--- src/rtl/uart_pkg.sv ---
`default_nettype none
// +----------------------------------------------------------------------------+
// | Module      : uart_pkg                                                     |
// | Description : Shared definitions for the parameterised UART core:         |
// |               parity-mode constants, TX/RX FSM state types and the        |
// |               parity-bit helper used by both directions.                  |
// | Ports       : none (package)                                               |
// | Revision    : 1.0 - initial release                                       |
// +----------------------------------------------------------------------------+
package uart_pkg;

  localparam int PAR_NONE = 0;
  localparam int PAR_ODD  = 1;
  localparam int PAR_EVEN = 2;

  // TX_WAIT holds an accepted byte until the next oversample tick.
  typedef enum logic [2:0] {
    TX_IDLE   = 3'd0,
    TX_WAIT   = 3'd1,
    TX_START  = 3'd2,
    TX_DATA   = 3'd3,
    TX_PARITY = 3'd4,
    TX_STOP   = 3'd5
  } tx_state_t;

  typedef enum logic [2:0] {
    RX_IDLE   = 3'd0,
    RX_START  = 3'd1,
    RX_DATA   = 3'd2,
    RX_PARITY = 3'd3,
    RX_STOP   = 3'd4
  } rx_state_t;

  // Parity bit over the data bits only. Callers zero-extend narrower data
  // to 9 bits; the extra zeros do not change the XOR.
  function automatic logic calc_parity(input logic [8:0] data, input int par);
    logic x;
    x = ^data;
    return (par == PAR_ODD) ? ~x : x;
  endfunction

endpackage
`default_nettype wire

--- src/rtl/uart_param_core_baud_tick.sv ---
`default_nettype none
// +----------------------------------------------------------------------------+
// | Module      : uart_baud_tick                                               |
// | Description : Reload down-counter producing a 1-clk oversample tick every  |
// |               i_baud_div+1 clock cycles. i_baud_div is sampled only on     |
// |               reload. The tick is a clock enable, not a clock.             |
// | Ports       : clk, reset (sync, active high), i_baud_div [DIV_W], o_tick   |
// | Revision    : 1.0 - initial release                                       |
// +----------------------------------------------------------------------------+
module uart_baud_tick #(
  parameter int DIV_W = 16
) (
  input  logic             clk,
  input  logic             reset,
  input  logic [DIV_W-1:0] i_baud_div,
  output logic             o_tick
);

  logic [DIV_W-1:0] r_cnt;
  logic             w_reload;

  // Counter at zero is the tick cycle; reset leaves it at zero so the first
  // tick appears right after reset.
  assign w_reload = (r_cnt == '0);
  assign o_tick   = w_reload;

  always_ff @(posedge clk) begin
    if (reset) begin
      r_cnt <= '0;
    end else if (w_reload) begin
      r_cnt <= i_baud_div;
    end else begin
      r_cnt <= r_cnt - 1'b1;
    end
  end

endmodule
`default_nettype wire

--- src/rtl/uart_param_core.sv ---
`default_nettype none
// +----------------------------------------------------------------------------+
// | Module      : uart_param_core                                              |
// | Description : Single-clock UART transceiver, runtime baud divisor,        |
// |               compile-time frame format (DATA_BITS 5..9, PARITY            |
// |               none/odd/even, STOP_BITS 1/2, OVER 8/16 oversampling).       |
// | Ports       : clk, reset (sync, active high), baud_div, tx_data, tx_valid, |
// |               tx_ready, txd, rxd, rx_data, rx_valid, rx_ready,             |
// |               parity_error, stop_error, overrun                            |
// |               [loopback when UART_LOOPBACK_EN is defined]                  |
// | Config      : UART_LOOPBACK_EN - adds loopback input; RX fed from the      |
// |               internal TX bit and txd held high while loopback=1.          |
// | Revision    : 1.0 - initial release                                       |
// +----------------------------------------------------------------------------+
module uart_param_core
  import uart_pkg::*;
#(
  parameter int DATA_BITS = 8,
  parameter int PARITY    = 0,
  parameter int STOP_BITS = 1,
  parameter int OVER      = 16,
  parameter int DIV_W     = 16
) (
  input  logic                 clk,
  input  logic                 reset,
`ifdef UART_LOOPBACK_EN
  input  logic                 loopback,
`endif
  input  logic [DIV_W-1:0]     baud_div,
  input  logic [DATA_BITS-1:0] tx_data,
  input  logic                 tx_valid,
  output logic                 tx_ready,
  output logic                 txd,
  input  logic                 rxd,
  output logic [DATA_BITS-1:0] rx_data,
  output logic                 rx_valid,
  input  logic                 rx_ready,
  output logic                 parity_error,
  output logic                 stop_error,
  output logic                 overrun
);

  localparam int          PH_W      = $clog2(OVER);
  localparam int          BIT_W     = 4;
  localparam logic [PH_W-1:0] c_PH_LAST = PH_W'(OVER - 1);
  localparam logic [PH_W-1:0] c_PH_HALF = PH_W'(OVER / 2 - 1);
  localparam logic [BIT_W-1:0] c_BIT_LAST = BIT_W'(DATA_BITS - 1);
  localparam logic        c_STOP_LAST = 1'(STOP_BITS - 1);

  logic w_tick;

  uart_baud_tick #(
    .DIV_W (DIV_W)
  ) u_baud_tick (
    .clk        (clk),
    .reset      (reset),
    .i_baud_div (baud_div),
    .o_tick     (w_tick)
  );

  // ---------------------------------------------------------------- TX ----
  tx_state_t            r_tx_state;
  logic [PH_W-1:0]      r_tx_phase;
  logic [BIT_W-1:0]     r_tx_bit;
  logic                 r_tx_stop;
  logic [DATA_BITS-1:0] r_tx_shift;
  logic                 r_tx_par;
  logic                 r_txd;
  logic                 r_tx_ready;
  logic                 w_tx_bit_end;

  assign w_tx_bit_end = w_tick && (r_tx_phase == c_PH_LAST);
  assign tx_ready     = r_tx_ready;

  always_ff @(posedge clk) begin
    if (reset) begin
      r_tx_state <= TX_IDLE;
      r_tx_phase <= '0;
      r_tx_bit   <= '0;
      r_tx_stop  <= 1'b0;
      r_tx_shift <= '0;
      r_tx_par   <= 1'b0;
      r_txd      <= 1'b1;
      r_tx_ready <= 1'b1;
    end else begin
      // Phase advances on every tick while a bit is on the line.
      if (w_tick && (r_tx_state != TX_IDLE) && (r_tx_state != TX_WAIT)) begin
        r_tx_phase <= w_tx_bit_end ? '0 : r_tx_phase + 1'b1;
      end
      case (r_tx_state)
        TX_IDLE: begin
          if (tx_valid && r_tx_ready) begin
            r_tx_shift <= tx_data;
            r_tx_par   <= calc_parity(9'(tx_data), PARITY);
            r_tx_ready <= 1'b0;
            r_tx_phase <= '0;
            // A tick in the acceptance cycle starts the frame immediately.
            if (w_tick) begin
              r_txd      <= 1'b0;
              r_tx_state <= TX_START;
            end else begin
              r_tx_state <= TX_WAIT;
            end
          end
        end
        TX_WAIT: begin
          if (w_tick) begin
            r_txd      <= 1'b0;
            r_tx_state <= TX_START;
          end
        end
        TX_START: begin
          if (w_tx_bit_end) begin
            r_txd      <= r_tx_shift[0];
            r_tx_shift <= r_tx_shift >> 1;
            r_tx_bit   <= '0;
            r_tx_state <= TX_DATA;
          end
        end
        TX_DATA: begin
          if (w_tx_bit_end) begin
            if (r_tx_bit == c_BIT_LAST) begin
              if (PARITY != PAR_NONE) begin
                r_txd      <= r_tx_par;
                r_tx_state <= TX_PARITY;
              end else begin
                r_txd      <= 1'b1;
                r_tx_stop  <= 1'b0;
                r_tx_state <= TX_STOP;
              end
            end else begin
              r_tx_bit   <= r_tx_bit + 1'b1;
              r_txd      <= r_tx_shift[0];
              r_tx_shift <= r_tx_shift >> 1;
            end
          end
        end
        TX_PARITY: begin
          if (w_tx_bit_end) begin
            r_txd      <= 1'b1;
            r_tx_stop  <= 1'b0;
            r_tx_state <= TX_STOP;
          end
        end
        TX_STOP: begin
          if (w_tx_bit_end) begin
            if (r_tx_stop == c_STOP_LAST) begin
              r_tx_ready <= 1'b1;
              r_tx_state <= TX_IDLE;
            end else begin
              r_tx_stop <= 1'b1;
            end
          end
        end
        default: begin
          r_txd      <= 1'b1;
          r_tx_ready <= 1'b1;
          r_tx_state <= TX_IDLE;
        end
      endcase
    end
  end

  // ------------------------------------------------------ line routing ----
  logic w_rx_in;

`ifdef UART_LOOPBACK_EN
  assign w_rx_in = loopback ? r_txd : rxd;
  assign txd     = loopback ? 1'b1 : r_txd;
`else
  assign w_rx_in = rxd;
  assign txd     = r_txd;
`endif

  // ---------------------------------------------------------------- RX ----
  logic                 r_sync1;
  logic                 r_sync2;
  logic                 r_rx_prev;
  logic                 w_rx_fall;
  rx_state_t            r_rx_state;
  logic [PH_W-1:0]      r_rx_phase;
  logic [BIT_W-1:0]     r_rx_bit;
  logic [DATA_BITS-1:0] r_rx_shift;
  logic                 r_rx_par;
  logic [DATA_BITS-1:0] r_rx_data;
  logic                 r_rx_valid;
  logic                 r_perr;
  logic                 r_serr;
  logic                 r_ovr;
  logic                 w_rx_bit_end;

  assign w_rx_fall    = r_rx_prev && !r_sync2;
  assign w_rx_bit_end = w_tick && (r_rx_phase == c_PH_LAST);

  assign rx_data      = r_rx_data;
  assign rx_valid     = r_rx_valid;
  assign parity_error = r_perr;
  assign stop_error   = r_serr;
  assign overrun      = r_ovr;

  // Synchroniser flops reset high so a reset never looks like a start bit.
  always_ff @(posedge clk) begin
    if (reset) begin
      r_sync1   <= 1'b1;
      r_sync2   <= 1'b1;
      r_rx_prev <= 1'b1;
    end else begin
      r_sync1   <= w_rx_in;
      r_sync2   <= r_sync1;
      r_rx_prev <= r_sync2;
    end
  end

  always_ff @(posedge clk) begin
    if (reset) begin
      r_rx_state <= RX_IDLE;
      r_rx_phase <= '0;
      r_rx_bit   <= '0;
      r_rx_shift <= '0;
      r_rx_par   <= 1'b0;
      r_rx_data  <= '0;
      r_rx_valid <= 1'b0;
      r_perr     <= 1'b0;
      r_serr     <= 1'b0;
      r_ovr      <= 1'b0;
    end else begin
      // Consumption; a completion below in the same cycle takes priority.
      if (r_rx_valid && rx_ready) begin
        r_rx_valid <= 1'b0;
      end
      if (w_tick && (r_rx_state != RX_IDLE)) begin
        r_rx_phase <= (r_rx_phase == c_PH_LAST) ? '0 : r_rx_phase + 1'b1;
      end
      case (r_rx_state)
        RX_IDLE: begin
          if (w_rx_fall) begin
            r_rx_phase <= '0;
            r_rx_state <= RX_START;
          end
        end
        RX_START: begin
          // Mid-start check; from here on phase wraps at mid-bit.
          if (w_tick && (r_rx_phase == c_PH_HALF)) begin
            r_rx_phase <= '0;
            r_rx_bit   <= '0;
            r_rx_state <= r_sync2 ? RX_IDLE : RX_DATA;
          end
        end
        RX_DATA: begin
          if (w_rx_bit_end) begin
            r_rx_shift <= {r_sync2, r_rx_shift[DATA_BITS-1:1]};
            if (r_rx_bit == c_BIT_LAST) begin
              r_rx_state <= (PARITY != PAR_NONE) ? RX_PARITY : RX_STOP;
            end else begin
              r_rx_bit <= r_rx_bit + 1'b1;
            end
          end
        end
        RX_PARITY: begin
          if (w_rx_bit_end) begin
            r_rx_par   <= r_sync2;
            r_rx_state <= RX_STOP;
          end
        end
        RX_STOP: begin
          // Completion on the first stop-bit sample; errored frames are
          // still presented.
          if (w_rx_bit_end) begin
            r_rx_data  <= r_rx_shift;
            r_perr     <= (PARITY != PAR_NONE) &&
                          (calc_parity(9'(r_rx_shift), PARITY) != r_rx_par);
            r_serr     <= !r_sync2;
            r_rx_valid <= 1'b1;
            if (r_rx_valid && !rx_ready) begin
              r_ovr <= 1'b1;
            end
            r_rx_state <= RX_IDLE;
          end
        end
        default: begin
          r_rx_state <= RX_IDLE;
        end
      endcase
    end
  end

endmodule
`default_nettype wire

--- config.mk ---
export PLATFORM = ihp-sg13g2
export DESIGN_NAME = uart_param_core
export DESIGN_NICKNAME = d
export VERILOG_FILES = /design/src/rtl/uart_pkg.sv /design/src/rtl/uart_param_core_baud_tick.sv /design/src/rtl/uart_param_core.sv
export SDC_FILE = /design/constraint.sdc
export NUM_CORES = 1
export LEC_CHECK = 0
export ABC_AREA = 1
export BUFFER_PORTS_ARGS = -buffer_cell sg13g2_buf_4
export CORE_MARGIN = 22
export CORE_UTILIZATION = 58
export CTS_BUF_LIST = sg13g2_buf_16
export CTS_CLUSTER_SIZE = 6
export DETAILED_ROUTE_END_ITERATION = 8
export GPL_ROUTABILITY_DRIVEN = 0
export PLACE_DENSITY = 0.77
export SLEW_MARGIN = 20
export SYNTH_ARGS = -nofsm -noshare
export SYNTH_HDL_FRONTEND = slang
export SYNTH_SLANG_ARGS = --single-unit
--- constraint.sdc ---
create_clock -name clk -period 2.7 [get_ports clk]
set_input_delay 0 -clock clk [delete_from_list [all_inputs] [get_ports clk]]
set_output_delay 0 -clock clk [all_outputs]
set_load 0.01 [all_outputs]
## Yosys cells after proc, flatten, opt, wreduce, memory -nomap -nowiden

Cells that the tools add are included.

- Flip-flop bits (word level): 71
- Latch bits: 0
- Memory bits (writable): 0
- Memory bits (read-only): 0
- Input bits: 29
- Output and inout bits: 14
- Memories kept: 0

- Add/subtract/negate cells: 5
- Multipliers: 0
- Div/mod/pow operators: 0
- Order comparisons: 0
- Equality and inequality tests: 31
- Shift-type cells: 0
- Multiplexer cells: 61
- Bitwise logic cells: 2
- Reduce and logical (&&, ||, !) cells: 33

Operators by type and width:

| cell | count |
|---|---|
| two-way mux 4 bit | 14 |
| two-way mux 3 bit | 14 |
| two-way mux 8 bit | 4 |
| != test 2 bit (second input constant) | 16 |
| one-hot mux 4 bit (2 select lines) | 3 |
| one-hot mux 8 bit (3 select lines) | 1 |
| one-hot mux 3 bit (6 select lines) | 1 |
| two-way mux 1 bit | 17 |
| adder 4 x 1 -> 4 bit (second input constant) | 4 |
| zero test 16 bit | 1 |
| two-way mux 16 bit | 1 |
| subtractor 16 x 1 -> 16 bit (second input constant) | 1 |
| one-hot mux 3 bit (5 select lines) | 1 |
| AND reduction 5 bit | 3 |
| == test 3 x 2 -> 1 bit (second input constant) | 4 |
| == test 4 x 3 -> 1 bit (second input constant) | 3 |
| AND reduction 4 bit | 3 |
| nonzero test 3 bit | 4 |
| logical AND 1 bit | 10 |
| == test 3 bit (second input constant) | 3 |
| == test 4 bit (second input constant) | 2 |
| AND reduction 8 bit | 1 |
| == test 3 x 1 -> 1 bit (second input constant) | 2 |
| zero test 3 bit | 2 |
| other kinds (11) | 17 |

## Logic depth before layout (Yosys ltp)

Gate-level depths: netlist (run 1).

- Depth after elaboration: 6
- Gate-level depth with buffers: 16
- Gate-level depth less buffers: 15

## Cells and area by module

From an unflattened synthesis (run 1), not the netlist that was laid out.

- Cell total of the unflattened synthesis: 475
- Area, all modules: 6941.8 µm²

By module, submodules not included:

| module | instances | cells each | area each (µm²) | seq. area each (µm²) |
|---|---|---|---|---|
| uart_param_core | 1 | 370 | 5328.8 | 2645.4 |
| uart_baud_tick | 1 | 105 | 1613.0 | 783.8 |

## Worst setup path before layout (run 1)

OpenSTA, ideal clock, no wires.

- Kind: flip-flop to flip-flop
- Start point: register u_baud_tick.r_cnt[0]
- End point: register r_rx_shift[5]
- Library setup time: 0.122 ns
- Data arrival time: 1.803 ns
- Required time: 2.578 ns
- Path slack: 0.776 ns
- Stages on the path, launching flop included: 15
- Path buffers: 1
- Clock period less this slack: 1.924 ns
- Path through: dfrbpq_1 -> nor2_2 -> nand4_1 -> nor3_2 -> nand3_1 -> nor3_2 -> nand3_1 -> nor2_2 -> nand2_2 -> nor2_2 -> nand2_2 -> nor2_2 -> buf_8 -> o21ai_1 -> a21oi_2

- Longest elaborated chain between the ends: 3

RTL lines:

| what | RTL line | source |
|---|---|---|
| from (decl) | uart_param_core_baud_tick.sv:19 | `logic [DIV_W-1:0] r_cnt;` |
| from (signal assigned) | uart_param_core_baud_tick.sv:31 | `r_cnt <= i_baud_div;` |
| from (signal assigned) | uart_param_core_baud_tick.sv:33 | `r_cnt <= r_cnt - 1'b1;` |
| zero test 16 bit | uart_param_core_baud_tick.sv:24 | `assign w_reload = (r_cnt == '0);` |
| logical AND 1 bit | uart_param_core.sv:193 | `assign w_rx_bit_end = w_tick && (r_rx_phase == c_PH_LAST);` |
| AND reduction 2 bit (no source line) | n/a |  |
| to (signal assigned) | uart_param_core.sv:251 | `r_rx_shift <= {r_sync2, r_rx_shift[DATA_BITS-1:1]};` |
| to (decl) | uart_param_core.sv:183 | `logic [DATA_BITS-1:0] r_rx_shift;` |

Every way passes these cells.
A chain may end at the register's enable or synchronous reset.

## Final worst setup path (run 1)

- Start point: register u_baud_tick.r_cnt[0]
- End point: register r_rx_data[5] (netlist: rx_data[5])

- Longest elaborated chain between the ends: 3

RTL lines:

| what | RTL line | source |
|---|---|---|
| zero test 16 bit | uart_param_core_baud_tick.sv:24 |  |
| logical AND 1 bit | uart_param_core.sv:193 |  |
| AND reduction 2 bit (no source line) | n/a |  |
| to (signal assigned) | uart_param_core.sv:269 | `r_rx_data <= r_rx_shift;` |
| to (decl) | uart_param_core.sv:185 | `logic [DATA_BITS-1:0] r_rx_data;` |

Every way passes these cells.

==> results of run 1 <==
==> metrics by stage <==
stage / hold WS (ns) / cells / cell area, µm² / worst slack, ns
after CTS: 0.000554 / 594 / 8640 / 0.422
after global routing: 0.0260 / 598 / 8700 / 0.154
final: 0.0255 / 598 / 8700 / 0.381
after floorplan: 0.0968 / 508 / 7030 / 0.776
after detailed placement: 0.180 / 554 / 7600 / 0.426
after global placement: 0.169 / 554 / 7600 / 0.544
==> placed cells by master (no fill, tap or decap), drive strengths merged <==
| cell type | n |
|---|---|
| nor2b | 14 |
| nand4 | 3 |
| dlygate4sd3 | 17 |
| nor2 | 37 |
| tiehi | 70 |
| nand2b | 10 |
| buf | 77 |
| nand3b | 1 |
| tielo | 1 |
| nand2 | 64 |
| a21oi | 59 |
| nand3 | 20 |
| a21o | 2 |
| xor2 | 1 |
| xnor2 | 4 |
| dfrbpq | 70 |
| o21ai | 57 |
| inv | 72 |
| nor3 | 19 |
==> path summary, 6_finish.rpt <==
check,start,end,slack [ns],cells after the start
max,u_baud_tick.r_cnt[0],rx_data[5],0.38,16
min,baud_div[14],u_baud_tick.r_cnt[14],0.03,3
max reg2reg,u_baud_tick.r_cnt[0],rx_data[5],0.38,16
min reg2reg,r_sync1,r_sync2,0.26,1
==> sequential cells by signal, summed over array words and instances (netlist names), 3 cells and up <==
signal             flops
u_baud_tick.r_cnt     16
r_rx_shift             8
r_tx_shift             8
rx_data                8
r_rx_bit               4
r_rx_phase             4
r_tx_bit               4
r_tx_phase             4
r_rx_state             3
r_tx_state             3
==> power by group through the flow <==
stage | registers, mW | clock network, mW | logic [mW]
floorplan | 1.74 | 0 | 0.565
global placement | 1.76 | 0 | 0.682
detailed placement | 1.77 | 0 | 0.695
CTS | 1.76 | 1.29 | 0.713
global route | 1.77 | 1.33 | 0.819
finish | 1.76 | 1.27 | 0.724
==> routing by layer <==
layer	wire, µm	GRT usage (%)	vias to the layer above
Metal1	-	-	1732
Metal3	4420	9.92	57
Metal2	5970	18.7	1361
Metal5	0	0	-
Metal4	312	0	0
==> final cells by class <==
cell class              instances  area (µm²)  share of cell area [%]
clock inverters                10        54.4                   0.625
clock buffers                  17         771                    8.86
multi-input cells             291        2580                    29.6
flip-flops and latches         70        3430                    39.4
inverters                      62         343                    3.94
tie cells                      71         515                    5.92
repair buffers                 77        1010                    11.6
==> worst min-delay path, cell delays in order <==
cell     delay [ns]
buf_4          0.06
o21ai_1        0.08
a21oi_1        0.05
==> cells by family (layout without fill, tap and decap cells) <==
family                 Yosys count  after routing  share of synthesized area, %
buffers and inverters           76            166                          7.68
AO/OA/AOI/OAI                  118            118                          16.9
flip-flops                      70             70                          52.6
AND/OR/NAND/NOR                168            168                          21.6
XOR/XNOR                         5              5                          1.11
other                            2             71                         0.222
==> results.sh, run 1 <==
export IMPL_outcome="finished with violations"
export IMPL_violations="max-fanout violations"
export IMPL_detailedRoute_firstPassIterationCount=4
export IMPL_finalPower_mw=3.76
export IMPL_die_x_um=150
export IMPL_p_int_mw=2.88
export IMPL_netSwitchingFraction_pct=23.3
export IMPL_ant_nets=0
export IMPL_count_of_filler_cells_inserted_in_the_layout=459
export IMPL_dr_total_vias=3150
export IMPL_max_slew_margin_pct=90.6
export IMPL_power_per_cell_area_nw_per_um2=431
export IMPL_synthDistinctLibCells=26
export IMPL_yosysWarnings=1
export IMPL_root_buffer="buf_16"
export IMPL_netlist_instances=439
export IMPL_grt_max_degree=17
export IMPL_synth_cell_area_um2=6520
export IMPL_static_leakage_power_nw=190
export IMPL_design_final_nets=619
export IMPL_clk_pin_slew_ns=0.02
export IMPL_tritoncts_num_sinks=70
export IMPL_timing_critical_path_arrival_ns=2.40
export IMPL_rsz0062_at_grt="false"
export IMPL_critical_path_top_delay_family="simple AND/OR/NAND/NOR gates"
export IMPL_gr_total_overflow=0
export IMPL_detail_route_wl_per_cell_um=17.9
export IMPL_cts_repair_resize_count=0
export IMPL_floorplan_die_height_um=150
export IMPL_min_delay_path_class="in -> reg"
export IMPL_tap_cells=0
export IMPL_crit_buf_inv=3
export IMPL_pwr_share_clk_pct=33.9
export IMPL_finalSetupTns_ns=0
export IMPL_synth_flop_cell="dfrbpq_1"
export IMPL_initial_core_util_pct=60.5
export IMPL_crit_path_cell_trace="nor2_2, nand4_1, nor3_2, nand3_1, nor3_2, nand3_1, nor2_2, nand2_2, nor2_2, nand2_2, inv_1, nand2_2, inv_4, buf_1, o21ai_1, a21oi_1"
export IMPL_antennaDiodeCount=0
export IMPL_worst_setup_path_start_kind="flop"
export IMPL_cts_repair_timing_setup_buffer_count=0
export IMPL_number_of_max_fanout_violations_in_the_final_report=1
export IMPL_worstPathMaxFanout=8
export IMPL_fin_util_pct=80.8
export IMPL_comb_power_share_pct=19.3
export IMPL_max_freq_mhz=431
export IMPL_gr_usage_all_layers_pct=6.89
export IMPL_dp_hpwl_mm=7.91
export IMPL_initialDrtViolationCount=194
export IMPL_power_sequential_fraction_pct=46.8
export IMPL_timing_worst_setup_path_type="reg -> reg"
export IMPL_synth_top_cell_by_area="dfrbpq_1"
export IMPL_drc=0
export IMPL_endpoint_kind="flop"
export IMPL_worst_ir_drop_vdd_mv=5.79
export IMPL_net_switching_power_uw=873
export IMPL_slowest_delay_ns=0.22
export IMPL_cp_required_ns=2.78
export IMPL_floorplan_die_area_um2=22500
export IMPL_core_region_area_um2=10800
export IMPL_yosys_register_bits=70
export IMPL_per_cell_via_count_in_the_routed_design=5.27
export IMPL_yosysMostFrequentCell="dfrbpq_1"
export IMPL_drv_max_cap_violation_count=0
export IMPL_ys_seq_area_share_pct=52.6
export IMPL_syn_mean_instance_area_um2=14.9
export IMPL_drive_above_1_share_pct=12.7
export IMPL_ctsHoldBuffers=13
export IMPL_fp_row_count=27
export IMPL_wire_length_reported_by_the_detailed_router_mm=10.7
export IMPL_period_minus_slack_ns=2.32
export IMPL_clk_path_buf_depth=2
export IMPL_finalSetupViolations=0
export IMPL_io_pins=43
export IMPL_htree_levels=4
export IMPL_tightest_slew_ns=0.236
export IMPL_initial_antenna_violation_count=0
export IMPL_fin_crit_sh_pct=85.9
export IMPL_yosys_top_cells_count="70 x dfrbpq_1, 61 x inv_1, 60 x nand2_1"
export IMPL_grt_pass1_vias=3099
export IMPL_cts_made_buffers=17
export IMPL_synth_largest_type_area_fraction_pct=52.6
export IMPL_grt_pass1_wl_mm=17.6
export IMPL_ys_top_cells_by_area="dfrbpq_1 53%, o21ai_1 7.9%, a21oi_1 7.6%"
export IMPL_cts_tree="done"
export IMPL_placement_io_buffers=41
export IMPL_finalMaxSlewViolations=0
export IMPL_clkLatencyLatePin_ns=0.21
export IMPL_areaGrowthSynthToFinish_pct=33.4
export IMPL_finalHoldViolCount=0
export IMPL_fin_skew_ns=0.00973
export IMPL_crit_path_top_delay_cell="nand4_1"
(Power assumes the default switching activity.)
==> run 2, diff against run 1 <==
--- a/config.mk
+++ b/config.mk
@@ -13,6 +13,7 @@
 export CTS_CLUSTER_SIZE = 6
 export DETAILED_ROUTE_END_ITERATION = 8
 export GPL_ROUTABILITY_DRIVEN = 0
+export GPL_TIMING_DRIVEN = 0
 export PLACE_DENSITY = 0.77
 export SLEW_MARGIN = 20
 export SYNTH_ARGS = -nofsm -noshare
==> run 2 against run 1 <==
Compared with the run above: the flow still finishes with violations (max-fanout violations); sequential cell count is the same; highest routed layer unchanged; combinational power grew 7.0%; hold slack got worse by 0.012 ns; core utilization up 0.40 points; global-route usage grew 0.75 points; final area grew 0.50%; die area unchanged; clock-buffer cell count stayed put; clock power about the same.
==> results.sh, run 2 (same netlist as run 1, synthesis figures left out) <==
export IMPL_outcome="finished with violations"
export IMPL_violations="max-fanout violations"
export IMPL_design_final_nets=623
export IMPL_detailedRoute_firstPassIterationCount=4
export IMPL_finalSetupViolations=0
export IMPL_cp_required_ns=2.78
export IMPL_number_of_max_fanout_violations_in_the_final_report=1
export IMPL_largest_register_ff_count=16
export IMPL_grt_pass1_vias=3213
export IMPL_drive_above_1_share_pct=13.3
export IMPL_per_cell_via_count_in_the_routed_design=5.23
export IMPL_path_depth_of_the_worst_reg2reg_path=16
export IMPL_drv_max_cap_violation_count=0
export IMPL_floorplan_die_area_um2=22500
export IMPL_holdPathStages=3
export IMPL_htree_levels=4
export IMPL_area_sequential_um2=3430
export IMPL_fin_skew_ns=0.00365
export IMPL_min_delay_path_class="in -> reg"
export IMPL_clkLatencyLatePin_ns=0.21
export IMPL_period_minus_slack_ns=2.46
export IMPL_drc=0
export IMPL_postLayoutCellArea_um2=8750
export IMPL_finalHoldViolCount=0
export IMPL_root_buffer="buf_16"
export IMPL_gr_usage_all_layers_pct=7.64
export IMPL_gr_total_overflow=0
export IMPL_grt_pass1_wl_mm=19.2
export IMPL_initial_antenna_violation_count=0
export IMPL_dr_total_vias=3147
export IMPL_static_leakage_power_nw=191
export IMPL_timing_critical_path_arrival_ns=2.54
export IMPL_rsz0062_at_grt="false"
export IMPL_ant_nets=0
export IMPL_tritoncts_num_sinks=70
export IMPL_fin_crit_sh_pct=91.0
export IMPL_cts_made_buffers=17
export IMPL_dp_hpwl_mm=8.81
export IMPL_fin_util_pct=81.2
export IMPL_core_region_area_um2=10800
export IMPL_wire_length_reported_by_the_detailed_router_mm=12.0
export IMPL_fp_row_count=27
export IMPL_detail_route_wl_per_cell_um=19.9
export IMPL_power_per_cell_area_nw_per_um2=436
export IMPL_timing_worst_setup_path_type="reg -> reg"
export IMPL_finalMaxSlewViolations=0
export IMPL_multi_input_comb_area_um2=2580
export IMPL_die_x_um=150
export IMPL_antennaDiodeCount=0
export IMPL_clk_pin_slew_ns=0.02
export IMPL_layout_common_cells="71 x inv_1, 70 x dfrbpq_1, 70 x tiehi"
export IMPL_post_dp_cell_area_um2=7700
export IMPL_placement_io_buffers=40
export IMPL_finalPower_mw=3.81
export IMPL_io_pins=43
export IMPL_worstPathMaxFanout=8
export IMPL_worst_setup_path_start_kind="flop"
export IMPL_areaGrowthSynthToFinish_pct=34.1
export IMPL_initialDrtViolationCount=142
export IMPL_grt_max_degree=17
export IMPL_max_freq_mhz=407
export IMPL_worst_ir_drop_vdd_mv=5.26
export IMPL_initial_core_util_pct=60.5
export IMPL_count_of_filler_cells_inserted_in_the_layout=458
export IMPL_endpoint_kind="flop"
export IMPL_largest_register="u_baud_tick.r_cnt"
export IMPL_tightest_slew_ns=0.313
export IMPL_tap_cells=0
export IMPL_max_slew_margin_pct=87.5
export IMPL_floorplan_die_height_um=150
export IMPL_finalSetupTns_ns=0
export IMPL_clk_path_buf_depth=2
export IMPL_final_common_cell="inv_1"
export IMPL_cts_tree="done"
run 2: cell types whose count changed in the layout (fill, tap and decap cells not counted), sizes merged:
cell	previous run	this run
dlygate4sd3	17	13
buf	77	85
run 2: cell type report:
class,instances,area share [%]
sequential,70,39.2
multi-input combinational,291,29.5
timing repair buffer,67,10.2
clock buffer,17,8.82
tie,71,5.89
inverter,62,3.92
buffer,14,1.80
clock inverter,10,0.622
run 2: metrics by stage:
step                worst slack, ns  instances  hold slack, ns
floorplan                     0.776        508          0.0968
CTS                          0.0432        601         0.00102
finish                        0.244        602          0.0137
global route                0.00200        602          0.0108
detailed placement            0.110        561           0.164
global placement              0.446        548           0.167
run 2: worst paths after layout:
check | start | endpoint | slack [ns]
setup / recovery | u_baud_tick.r_cnt[0] | r_rx_shift[5] | 0.24
hold / removal | baud_div[13] | u_baud_tick.r_cnt[13] | 0.01
setup reg to reg | u_baud_tick.r_cnt[0] | r_rx_shift[5] | 0.24
hold reg to reg | r_sync1 | r_sync2 | 0.27
run 2: power breakdown:
part | switching [mW] | internal [mW] | total, mW
combinational | 0.459 | 0.316 | 0.775
sequential | 0.0827 | 1.67 | 1.75
clock | 0.363 | 0.918 | 1.28
run 2: what timing repair did:
item                                    CTS  global route
hold endpoints to repair                 13             0
endpoints found under the setup margin    0             7
resized for setup                         0             1
hold buffers                             13             0
setup buffers                             0             1
run 2: routing by layer:
metal / up-vias / wire (µm) / global-route usage [%]
Metal5: - / 0 / 0
Metal4: 0 / 162 / 0
Metal1: 1737 / - / -
Metal3: 42 / 4760 / 10.8
Metal2: 1368 / 7040 / 21.0
run 2: worst max-delay path, stage by stage (launching register included):
cell and delay [ns]:
dfrbpq_1 0.21, nor2_2 0.09, nand4_1 0.21, nor3_2 0.15, nand3_1 0.19, nor3_2 0.16
nand3_1 0.17, nor2_2 0.10, nand2_2 0.07, nor2_2 0.13, nand2_2 0.11, nor2_2 0.10
buf_2 0.17, buf_8 0.10, buf_1 0.18, o21ai_1 0.11, a21oi_2 0.07
